File: src/rtl/tag_filter_pkg.sv
// Shared types for the tag filter: per-bit edge event classification.
package tag_filter_pkg;

  // Outcome of one filter decision on a single line.
  typedef enum logic [1:0] {
    EV_NONE = 2'd0,
    EV_RISE = 2'd1,
    EV_FALL = 2'd2
  } edge_ev_e;

  // Direction of an accepted change, given the level being adopted.
  function automatic edge_ev_e classify_edge(input logic new_level);
    return new_level ? EV_RISE : EV_FALL;
  endfunction

endpackage : tag_filter_pkg

File: src/rtl/tag_filter_bit.sv
// One line of the tag filter: two-flop synchronizer followed by an
// N-sample stability qualifier producing a clean level and edge pulses.
module tag_filter_bit
  import tag_filter_pkg::*;
#(
  parameter int N = 3
) (
  input  logic i_clk,
  input  logic i_reset_n,
  input  logic i_in,
  output logic o_level,
  output logic o_rise,
  output logic o_fall
);

  localparam int unsigned CW = $clog2(N + 1);

  // A zero-length stability window is meaningless; refuse to elaborate.
  if (N < 1) begin : g_n_check
    $error("tag_filter_bit: N must be >= 1");
  end

  logic          s1_q;
  logic          s2_q;
  logic [CW-1:0] cnt_q;
  logic [CW-1:0] cnt_d;
  logic          level_q;
  logic          level_d;
  logic          rise_q;
  logic          fall_q;
  edge_ev_e      ev_d;

  // Stability qualifier: count consecutive mismatching samples, accept on the Nth.
  always_comb begin
    cnt_d   = '0;
    level_d = level_q;
    ev_d    = EV_NONE;
    if (s2_q != level_q) begin
      if (cnt_q == CW'(N - 1)) begin
        level_d = s2_q;
        ev_d    = classify_edge(s2_q);
      end else begin
        cnt_d = cnt_q + CW'(1);
      end
    end
  end

  // Synchronizer, counter, level and pulse registers; reset discards any count.
  always_ff @(posedge i_clk or negedge i_reset_n) begin
    if (!i_reset_n) begin
      s1_q    <= 1'b0;
      s2_q    <= 1'b0;
      cnt_q   <= '0;
      level_q <= 1'b0;
      rise_q  <= 1'b0;
      fall_q  <= 1'b0;
    end else begin
      s1_q    <= i_in;
      s2_q    <= s1_q;
      cnt_q   <= cnt_d;
      level_q <= level_d;
      rise_q  <= (ev_d == EV_RISE);
      fall_q  <= (ev_d == EV_FALL);
    end
  end

  assign o_level = level_q;
  assign o_rise  = rise_q;
  assign o_fall  = fall_q;

endmodule : tag_filter_bit

File: src/rtl/tag_filter.sv
// W independent filtered tag lines with per-bit edge pulses and a global
// change flag; outputs group cleanly by width W for downstream delay lines.
module tag_filter #(
  parameter int unsigned W = 1,
  parameter int          N = 3
) (
  input  logic         i_clk,
  input  logic         i_reset_n,
  input  logic [W-1:0] i_in,
  output logic [W-1:0] o_level,
  output logic [W-1:0] o_rise,
  output logic [W-1:0] o_fall,
  output logic         o_change
);

  // One identical filter per line; lines never interact.
  for (genvar g = 0; g < W; g++) begin : g_bit
    tag_filter_bit #(
      .N(N)
    ) u_bit (
      .i_clk     (i_clk),
      .i_reset_n (i_reset_n),
      .i_in      (i_in[g]),
      .o_level   (o_level[g]),
      .o_rise    (o_rise[g]),
      .o_fall    (o_fall[g])
    );
  end

  // Any accepted edge on any line, straight from the registered pulses.
  assign o_change = |{o_rise, o_fall};

endmodule : tag_filter

File: config.mk
export PLATFORM = ihp-sg13g2
export DESIGN_NAME = tag_filter
export DESIGN_NICKNAME = d
export VERILOG_FILES = /design/src/rtl/tag_filter_pkg.sv /design/src/rtl/tag_filter_bit.sv /design/src/rtl/tag_filter.sv
export SDC_FILE = /design/constraint.sdc
export NUM_CORES = 1
export LEC_CHECK = 0
export BUFFER_PORTS_ARGS = -buffer_cell sg13g2_buf_2
export CELL_PAD_IN_SITES_DETAIL_PLACEMENT = 1
export CELL_PAD_IN_SITES_GLOBAL_PLACEMENT = 1
export CORE_AREA = 18 18 81 84
export DETAILED_ROUTE_END_ITERATION = 10
export DIE_AREA = 0 0 99 102
export HOLD_SLACK_MARGIN = 0.15
export PLACE_DENSITY_LB_ADDON = 0.1
export SYNTH_ARGS = -nofsm -noshare
export SYNTH_HDL_FRONTEND = slang
export SYNTH_SLANG_ARGS = --single-unit
File: constraint.sdc
create_clock -name i_clk -period 0.8 [get_ports i_clk]
set_input_delay 0.04 -clock i_clk [delete_from_list [all_inputs] [get_ports i_clk]]
set_output_delay 0.04 -clock i_clk [all_outputs]
set_load 0.02 [all_outputs]
File: ihp-sg13g2_excerpts/config.mk
# From ihp-sg13g2/config.mk (excerpt)
# A value set with ?= is a default, which the design's own settings replace.
export DONT_USE_CELLS += \
sg13g2_lgcp_1 \
sg13g2_sighold \
sg13g2_slgcp_1 \
sg13g2_dfrbp_2
export CORE_MARGIN ?= 17.5
export PLACE_DENSITY ?= 0.65
export MIN_ROUTING_LAYER    ?= Metal2
export MAX_ROUTING_LAYER    ?= Metal5
File: ihp-sg13g2_excerpts/tech.lef
# From ihp-sg13g2/lef/sg13g2_tech.lef (excerpt)
LAYER Metal2
  TYPE ROUTING ;
  DIRECTION VERTICAL ;
  PITCH 0.48 ;
  WIDTH 0.20 ;
END Metal2
LAYER Metal3
  TYPE ROUTING ;
  DIRECTION HORIZONTAL ;
  PITCH 0.42 ;
  WIDTH 0.20 ;
END Metal3
LAYER Metal4
  TYPE ROUTING ;
  DIRECTION VERTICAL ;
  PITCH 0.48 ;
  WIDTH 0.20 ;
END Metal4
LAYER Metal5
  TYPE ROUTING ;
  DIRECTION HORIZONTAL ;
  PITCH 0.42 ;
  WIDTH 0.20 ;
END Metal5
# From ihp-sg13g2/lef/sg13g2_stdcell.lef (excerpt)
SITE CoreSite
  CLASS CORE ;
  SIZE 0.48 BY 3.78 ;
END CoreSite
File: ihp-sg13g2_excerpts/setRC.tcl
# From ihp-sg13g2/setRC.tcl (excerpt)
# kohm/um and pF/um, for estimates until the routed wires are extracted.
set_layer_rc -layer Metal2 -resistance 2.53519E-03 -capacitance 1.69121E-04
set_layer_rc -layer Metal3 -resistance 1.54329E-03 -capacitance 1.82832E-04
set_layer_rc -layer Metal4 -resistance 6.31424E-04 -capacitance 1.66454E-04
set_layer_rc -layer Metal5 -resistance 6.84051E-04 -capacitance 8.57431E-05
set_wire_rc -signal -resistance 2.07259E-03 -capacitance 1.73072E-04
set_wire_rc -clock -resistance 2.48603E-03 -capacitance 1.44812E-04
File: ihp-sg13g2_excerpts/cells.lib
/* Excerpt of the cell library that the flow read, with its values unchanged. It holds, for a
   selection of cell families, the type with the most total area after synthesis. Some cells of the
   worst setup path after synthesis are included. Delay tables are given for some arcs of that path.
   Of an arc's conditions, only those that set its delay on the path are kept. Everything else is
   left out. */
/* ihp-sg13g2/lib/sg13g2_stdcell_typ_1p20V_25C.lib */
library (sg13g2_stdcell_typ_1p20V_25C) {
  delay_model : table_lookup;
  capacitive_load_unit (1,pf);
  leakage_power_unit : "1pW";
  time_unit : "1ns";
  voltage_unit : "1V";
  nom_temperature : 25;
  nom_voltage : 1.2;
  operating_conditions (sg13g2_stdcell_typ_1p20V_25C) {
    process : 1;
    temperature : 25;
    voltage : 1.2;
  }
  lu_table_template (TIMING_DELAY_7x7ds1) {
    variable_1 : input_net_transition;
    variable_2 : total_output_net_capacitance;
  }
  cell (sg13g2_dfrbpq_1) {
    area : 48.9888;
    cell_leakage_power : 510.516;
    pin (Q) {
      direction : "output";
      function : "IQ";
      max_capacitance : 0.3;
    }
    pin (CLK) {
      direction : "input";
      capacitance : 0.00276968;
    }
    pin (D) {
      direction : "input";
      capacitance : 0.00141962;
    }
    pin (RESET_B) {
      direction : "input";
      capacitance : 0.00508666;
    }
    ff (IQ,IQN) {
      clear : "RESET_B'";
      clocked_on : "CLK";
      next_state : "D";
    }
  }
  cell (sg13g2_inv_1) {
    area : 5.4432;
    cell_leakage_power : 63.0032;
    pin (Y) {
      direction : "output";
      function : "!(A)";
      max_capacitance : 0.3;
    }
    pin (A) {
      direction : "input";
      capacitance : 0.00286745;
    }
  }
  cell (sg13g2_mux2_1) {
    area : 18.144;
    cell_leakage_power : 246.339;
    pin (X) {
      direction : "output";
      function : "(!S*A0)+(S*A1)";
      max_capacitance : 0.3;
    }
    pin (A0) {
      direction : "input";
      capacitance : 0.00278055;
    }
    pin (A1) {
      direction : "input";
      capacitance : 0.00288461;
    }
    pin (S) {
      direction : "input";
      capacitance : 0.00505031;
    }
  }
  cell (sg13g2_nand2b_2) {
    area : 14.5152;
    cell_leakage_power : 207.93;
    pin (Y) {
      direction : "output";
      function : "!(!A_N*B)";
      max_capacitance : 0.6;
    }
    pin (A_N) {
      direction : "input";
      capacitance : 0.00219968;
    }
    pin (B) {
      direction : "input";
      capacitance : 0.00561566;
    }
  }
  cell (sg13g2_nor3_1) {
    area : 9.072;
    cell_leakage_power : 95.0841;
    pin (Y) {
      direction : "output";
      function : "!(A+B+C)";
      max_capacitance : 0.3;
      timing () {
        related_pin : "C";
        timing_sense : negative_unate;
        timing_type : combinational;
        cell_rise (TIMING_DELAY_7x7ds1) {
          index_1 ("0.0186, 0.0966, 0.174, 0.3294, 0.6408, 1.263, 2.5074");
          index_2 ("0.001, 0.0234, 0.039, 0.0648, 0.108, 0.18, 0.3");
          values ( \
            "0.05497, 0.255903, 0.392517, 0.618077, 0.995398, 1.62475, 2.67217", \
            "0.079928, 0.28532, 0.42247, 0.648649, 1.02742, 1.6559, 2.70405", \
            "0.0963977, 0.315647, 0.452484, 0.678887, 1.0568, 1.68655, 2.73439", \
            "0.11943, 0.375461, 0.516709, 0.74326, 1.12112, 1.75048, 2.79877", \
            "0.152682, 0.473243, 0.633798, 0.873176, 1.25466, 1.88333, 2.93113", \
            "0.200094, 0.611651, 0.809913, 1.09075, 1.50509, 2.14683, 3.19143", \
            "0.268871, 0.802406, 1.05985, 1.41127, 1.91209, 2.6306, 3.7215" \
          );
        }
      }
    }
    pin (A) {
      direction : "input";
      capacitance : 0.00301098;
    }
    pin (B) {
      direction : "input";
      capacitance : 0.00302226;
    }
    pin (C) {
      direction : "input";
      capacitance : 0.00289876;
    }
  }
  cell (sg13g2_xnor2_1) {
    area : 14.5152;
    pin (Y) {
      direction : "output";
      function : "!(A^B)";
      max_capacitance : 0.3;
      timing () {
        related_pin : "B";
        timing_sense : positive_unate;
        timing_type : combinational;
        when : "A";
        cell_fall (TIMING_DELAY_7x7ds1) {
          index_1 ("0.0186, 0.0966, 0.174, 0.3294, 0.6408, 1.263, 2.5074");
          index_2 ("0.001, 0.0234, 0.039, 0.0648, 0.108, 0.18, 0.3");
          values ( \
            "0.0719399, 0.16319, 0.226812, 0.332832, 0.510714, 0.807499, 1.30246", \
            "0.103958, 0.197621, 0.261463, 0.36738, 0.544958, 0.841922, 1.3369", \
            "0.124748, 0.219568, 0.283388, 0.389361, 0.566959, 0.863857, 1.35867", \
            "0.154555, 0.252014, 0.315671, 0.421833, 0.598694, 0.895938, 1.39053", \
            "0.19492, 0.296388, 0.360298, 0.466335, 0.643191, 0.939194, 1.43381", \
            "0.244924, 0.354675, 0.419307, 0.524735, 0.701758, 0.997893, 1.49123", \
            "0.304219, 0.432399, 0.497355, 0.60497, 0.782212, 1.07803, 1.5721" \
          );
        }
      }
    }
    pin (A) {
      direction : "input";
      capacitance : 0.00562179;
    }
    pin (B) {
      direction : "input";
      capacitance : 0.00508831;
    }
  }
}
# Yosys cells after proc, flatten, opt, wreduce, memory -nomap -nowiden
# Cells that the tools add are included.
[word_totals]
reg_bits = 7
elab_cells = 18
output_inout_bits = 4
in_bits = 3
[op_classes]
n_eq_ne = 4
muxes = 5
n_addsub = 1
n_reduce_logical = 2
[ops]
columns = ["operator", "count"]
rows = [
  ["$mux W2", 5],
  ["$eq A2 B2 Y1 const B", 2],
  ["$add A2 B1 Y2 const B", 1],
  ["$eq A2 B1 Y1 const B", 1],
  ["$reduce_and A2 Y1", 1],
  ["$reduce_or A2 Y1", 1],
  ["$ne A1 B1 Y1", 1],
]

# Depth between registers and ports, before layout
[depth]
word_depth = 4
depth_mapped = 2
mapped_depth_nobuf = 2

# Modules after synthesis
# A second synthesis with hierarchy kept.
[hier_totals]
cells_unflattened = 18
hier_area_um2 = 451.8
[by_module_without_submodules]
columns = ["mod", "cells_per_inst", "seq_area_each_um2", "instances", "area_each_um2"]
rows = [
  ["tag_filter_bit", 17, 342.9, 1, 442.7],
  ["tag_filter", 1, 0.0, 1, 9.1],
]

# Worst setup path before layout
# OpenSTA, ideal clock, no wires.
[synth_path]
path_kind = "register -> register"
startpoint = "register g_bit[0].u_bit.level_q"
endpoint = "register g_bit[0].u_bit.cnt_q[0]"
t_arrival_ns = 0.421
synth_period_minus_slack_ns = 0.551
n_path_buf = 0
path_slack_ns = 0.249
t_required_ns = 0.670
path_stages_with_launch = 3
setup_time_ns = 0.130
cell_sequence = "dfrbpq_1 -> xnor2_1 -> nor3_1"
[synth_between]
elab_chain_cells = 2
[synth_lines]
columns = ["element", "line", "text"]
rows = [
  ["from (decl)", "tag_filter_bit.sv:27", "logic level_q;"],
  ["from (signal assigned)", "tag_filter_bit.sv:61", "level_q <= level_d;"],
  ["$ne A1 B1 Y1", "tag_filter_bit.sv:38", "if (s2_q != level_q) begin"],
  ["$mux W2", "tag_filter_bit.sv:38", ""],
  ["via g_bit[0].u_bit.cnt_d[0]", "tag_filter_bit.sv:26", "logic [CW-1:0] cnt_d;"],
  ["to (signal assigned)", "tag_filter_bit.sv:60", "cnt_q <= cnt_d;"],
  ["to (decl)", "tag_filter_bit.sv:25", "logic [CW-1:0] cnt_q;"],
]
# The timed path passes the listed nets, and every way through them passes these cells.
# A chain may end at the register's enable or synchronous reset.

# Worst setup path after layout
[layout_path]
startpoint = "register g_bit[0].u_bit.cnt_q[0]"
endpoint = "register g_bit[0].u_bit.level_q"
[layout_between]
elab_chain_cells = 2
[layout_lines]
columns = ["element", "line", "text"]
rows = [
  ["$eq A2 B2 Y1", "tag_filter_bit.sv:39", "if (cnt_q == CW'(N - 1)) begin"],
  ["$reduce_and A2 Y1 (no line)", "-", ""],
]
# Every way passes these cells.

# The excerpt's cells in the synthesized netlist
[synth_cell_usage]
columns = ["lib_cell", "count", "total_area_um2"]
rows = [
  ["dfrbpq_1", 7, 342.9],
  ["nor3_1", 4, 36.3],
  ["mux2_1", 1, 18.1],
  ["inv_1", 3, 16.3],
  ["nand2b_2", 1, 14.5],
  ["xnor2_1", 1, 14.5],
  ["other types (1)", 1, 9.1],
  ["all cells", 18, 451.8],
]

# Cell delays on the worst setup path before layout
# OpenSTA, ideal clock, no wires.
[synth_path_start]
path_kind = "register -> register"
launch_clock_arrival_ns = 0.0000
[synth_path_arcs]
columns = ["lib_cell", "arc", "edges", "input_transition_ns", "load_pF", "arc_delay_ns"]
rows = [
  ["dfrbpq_1", "CLK->Q", "rise->fall", 0.0000, 0.0338, 0.2231],
  ["xnor2_1", "B->Y", "fall->fall", 0.1095, 0.0056, 0.1269],
  ["nor3_1", "C->Y", "fall->rise", 0.0578, 0.0014, 0.0712],
]
[synth_path_end]
t_arrival_ns = 0.4212
t_required_ns = 0.6699
path_slack_ns = 0.2487

==> metrics.md <==
| Metric | Value |
|---|---|
| Gr ovfl total | `0` |
| Power Internal | `0.748 mW` |
| Syn avg cell area | `25.1 µm²` |
| Status | `completed` |
| Final setup fails | `0` |
| Number of diodes | `0` |
| CTS tree | `done` |
| Share of layout cells above drive strength 1 | `0.333` |
| Sequential group share of total power | `0.664` |
| CP endpoint kind | `flop` |
| CORE AREA | `0.00401 mm²` |
| Dpl ws | `0.232 ns` |
| R2r worst-path depth | `2` |
| Crit path depth | `2` |
| Largest net degree at the start of global routing | `8` |
| Hold Path Stages | `0` |
| First-pass GRT wire length | `1090 µm` |
| Max-fanout violation count | `0` |
| Pre-Repair DR Iteration Count | `2` |
| Fillers | `307` |
| Sequential fraction of the synthesis area | `0.759` |
| Mapped Area | `452 µm²` |
| Clock Pin Slew Worst Setup and Hold Paths | `0.04 ns` |
| Global Route Usage Sum | `0.0115` |
| Maximum vdd drop | `0.00251 V` |
| Initial cell density of the core | `0.113` |
| Area of the multi-input gates | `92.5 µm²` |
| Final Hold Violating Endpoints | `0` |
| Clock root buffer | `buf_2` |
| RR Startpoint | `g_bit[0].u_bit.cnt_q[0]` |
| Yosys cell types | `7` |
| PostCTS Resize Cnt | `0` |
| Clock latency on the worst-skew pair | `0.15 ns` |
| RSZ-0062 raised after global routing | `false` |
| Critical R2R Capture | `g_bit[0].u_bit.o_level` |
| CP cell instances | `nand2b_2 > mux2_1` |
| Flop-to-flop setup slack | `0.23 ns` |
| Clock Sinks | `7` |
| Tap cells | `0` |
| CP delay by family, top | `flip-flops` |
| IO Port Bufs | `6` |
| Vias per inst | `5.40` |
| FF/Latch Area | `343 µm²` |
| Critical path class | `reg2reg` |
| Final wirelength | `693 µm` |
| Tmin final | `0.567 ns` |
| DRT iter0 DRCs | `3` |
| Routed WL per cell | `23.1 µm` |
| Combinational fraction of design power | `0.174` |
| Rows | `17` |
| Nets | `34` |
| Slew HR | `0.956` |
| Post-synthesis cell count | `18` |
| Layout Skew | `0.00319 ns` |
| Initial antenna violation count | `0` |
| Clk pwr share | `0.162` |
| Ys Warns | `1` |
| Die height | `102 µm` |
| Vias in the first global route | `171` |
| Worst Path Max Fanout | `3` |
| Max cap viols | `0` |
| Net Sw Frac | `0.203` |
| Post-CTS setup buffers | `0` |
| Pwr dens | `1640 mW/mm²` |
| Worst Path Required | `0.83 ns` |
| Area delta synth->final | `26.5%` |
| Critical path data arrival time | `0.60 ns` |
| Setup total negative slack | `0 ns` |
| Synthesized Nets | `21` |
| Buf/Inv on CP | `0` |
| Largest cells by area after synthesis | `dfrbpq_1 (76%), nor3_1 (8.0%), mux2_1 (4.0%), inv_1 (3.6%), nand2b_2 (3.2%)` |
| Post-DRT Antenna Nets | `0` |
| Post-cts hold buffer count | `2` |
| Worst Tran Pin Value | `0.110 ns` |
| H-tree levels | `1` |
| Crit path largest cell delay | `0.20 ns` |
| Die width | `99 µm` |
| Maximum clock rate | `1.76 GHz` |
| Global placement routability congestion | `0.475` |
| Area leader, netlist | `dfrbpq_1` |
| CTS max path bufs | `2` |
| Period utilization | `0.709` |
| Hold/Removal Path Class | `reg2reg` |
| Routed vias | `162` |
| Post-synth top area share | `0.759` |
| Worst Slack Setup Final | `0.233 ns` |
| Worst hold slack | `0.197 ns` |
| #FFs+latches synth | `7` |
| Final number of max-transition violations | `0` |
| Die ar. | `0.0101 mm²` |
| Sw power | `0.191 mW` |
| Critical path endpoint | `g_bit[0].u_bit.o_level` |
| CP Launch Type | `flop` |
| CTS Buf Count | `3` |
| Lkg Pwr | `215 nW` |
| Crit. Startpoint | `g_bit[0].u_bit.cnt_q[0]` |
| DRC viols | `0` |
| Crit-path slowest cell | `dfrbpq_1` |
| Num ports | `7` |
## flip-flops by register name, indices dropped and copies added, names as in the netlist
| signal | cells |
|---|---|
| g_bit.u_bit.s1_q | 1 |
| g_bit.u_bit.cnt_q | 2 |
| g_bit.u_bit.o_rise | 1 |
| g_bit.u_bit.s2_q | 1 |
| g_bit.u_bit.o_fall | 1 |
| g_bit.u_bit.o_level | 1 |
## logic make-up after synthesis
logic type	Yosys count	share of synthesized area
flip-flops	7	0.759
multiplexers	1	0.0402
AND/OR/NAND/NOR	6	0.133
buffers and inverters	3	0.0361
XOR/XNOR	1	0.0321
## synth_stat cells, drive strengths merged
| master | count |
|---|---|
| nand2b | 1 |
| inv | 3 |
| or2 | 1 |
| dfrbpq | 7 |
| mux2 | 1 |
| xnor2 | 1 |
| nor3 | 4 |
## layout by cell type (no fill, tap or decap)
cell type | netlist | layout
nand2b_2 | 1 | 1
dlygate4sd3_1 | 0 | 2
dfrbpq_1 | 7 | 7
nor3_1 | 4 | 4
xnor2_1 | 1 | 1
buf_2 | 0 | 9
mux2_1 | 1 | 1
inv_1 | 3 | 4
or2_1 | 1 | 1
## worst reg2reg max path: cells and delay by family (launching register included)
kind / cells / stage delay, ns
DFF: 1 / 0.20
muxes: 1 / 0.15
and+or+nand+nor: 1 / 0.10
## power groups by stage
stage / sequential [mW] / combinational (mW) / clock [mW]
floorplan: 0.642 / 0.0885 / 0
global placement: 0.632 / 0.161 / 0
detailed placement: 0.632 / 0.164 / 0
CTS: 0.627 / 0.170 / 0.158
global route: 0.634 / 0.186 / 0.174
finish: 0.623 / 0.164 / 0.152
## metal layers
metal	share of wire	up-vias	wire (µm)	GRT usage
Metal4	0	0	0	0
Metal2	0.49	76	337	0.0230
Metal1	-	86	-	-
Metal5	0	-	0	0
Metal3	0.51	0	355	0.0227
## through the flow
| stage | instances | cell area, µm² | utilization | power (mW) |
|---|---|---|---|---|
| global route | 30 | 572 | 0.143 | 0.994 |
| CTS | 30 | 572 | 0.143 | 0.955 |
| finish | 30 | 572 | 0.143 | 0.939 |
| floorplan | 18 | 452 | - | 0.730 |
| global placement | 24 | 506 | 0.126 | 0.793 |
| detailed placement | 24 | 506 | 0.126 | 0.796 |
## area by class of cell
cell class                 instances  area share
timing repair buffer               8       0.152
multi-input combinational          8       0.162
inverter                           3      0.0286
clock inverter                     1     0.00952
sequential                         7       0.600
clock buffer                       3      0.0476
## how the worst min path moves through the flow
stage	start	end	slack, ns
4_1_cts	g_bit[0].u_bit.s1_q	g_bit[0].u_bit.s2_q	0.20
2_1_floorplan	i_in	g_bit[0].u_bit.s1_q	0.07
5_1_grt	g_bit[0].u_bit.s1_q	g_bit[0].u_bit.s2_q	0.21
3_3_place_gp	i_in	g_bit[0].u_bit.s1_q	0.13
3_5_place_dp	i_in	g_bit[0].u_bit.s1_q	0.13
6_report	g_bit[0].u_bit.s1_q	g_bit[0].u_bit.s2_q	0.20
No activity file was read; power rests on OpenSTA's default activity.
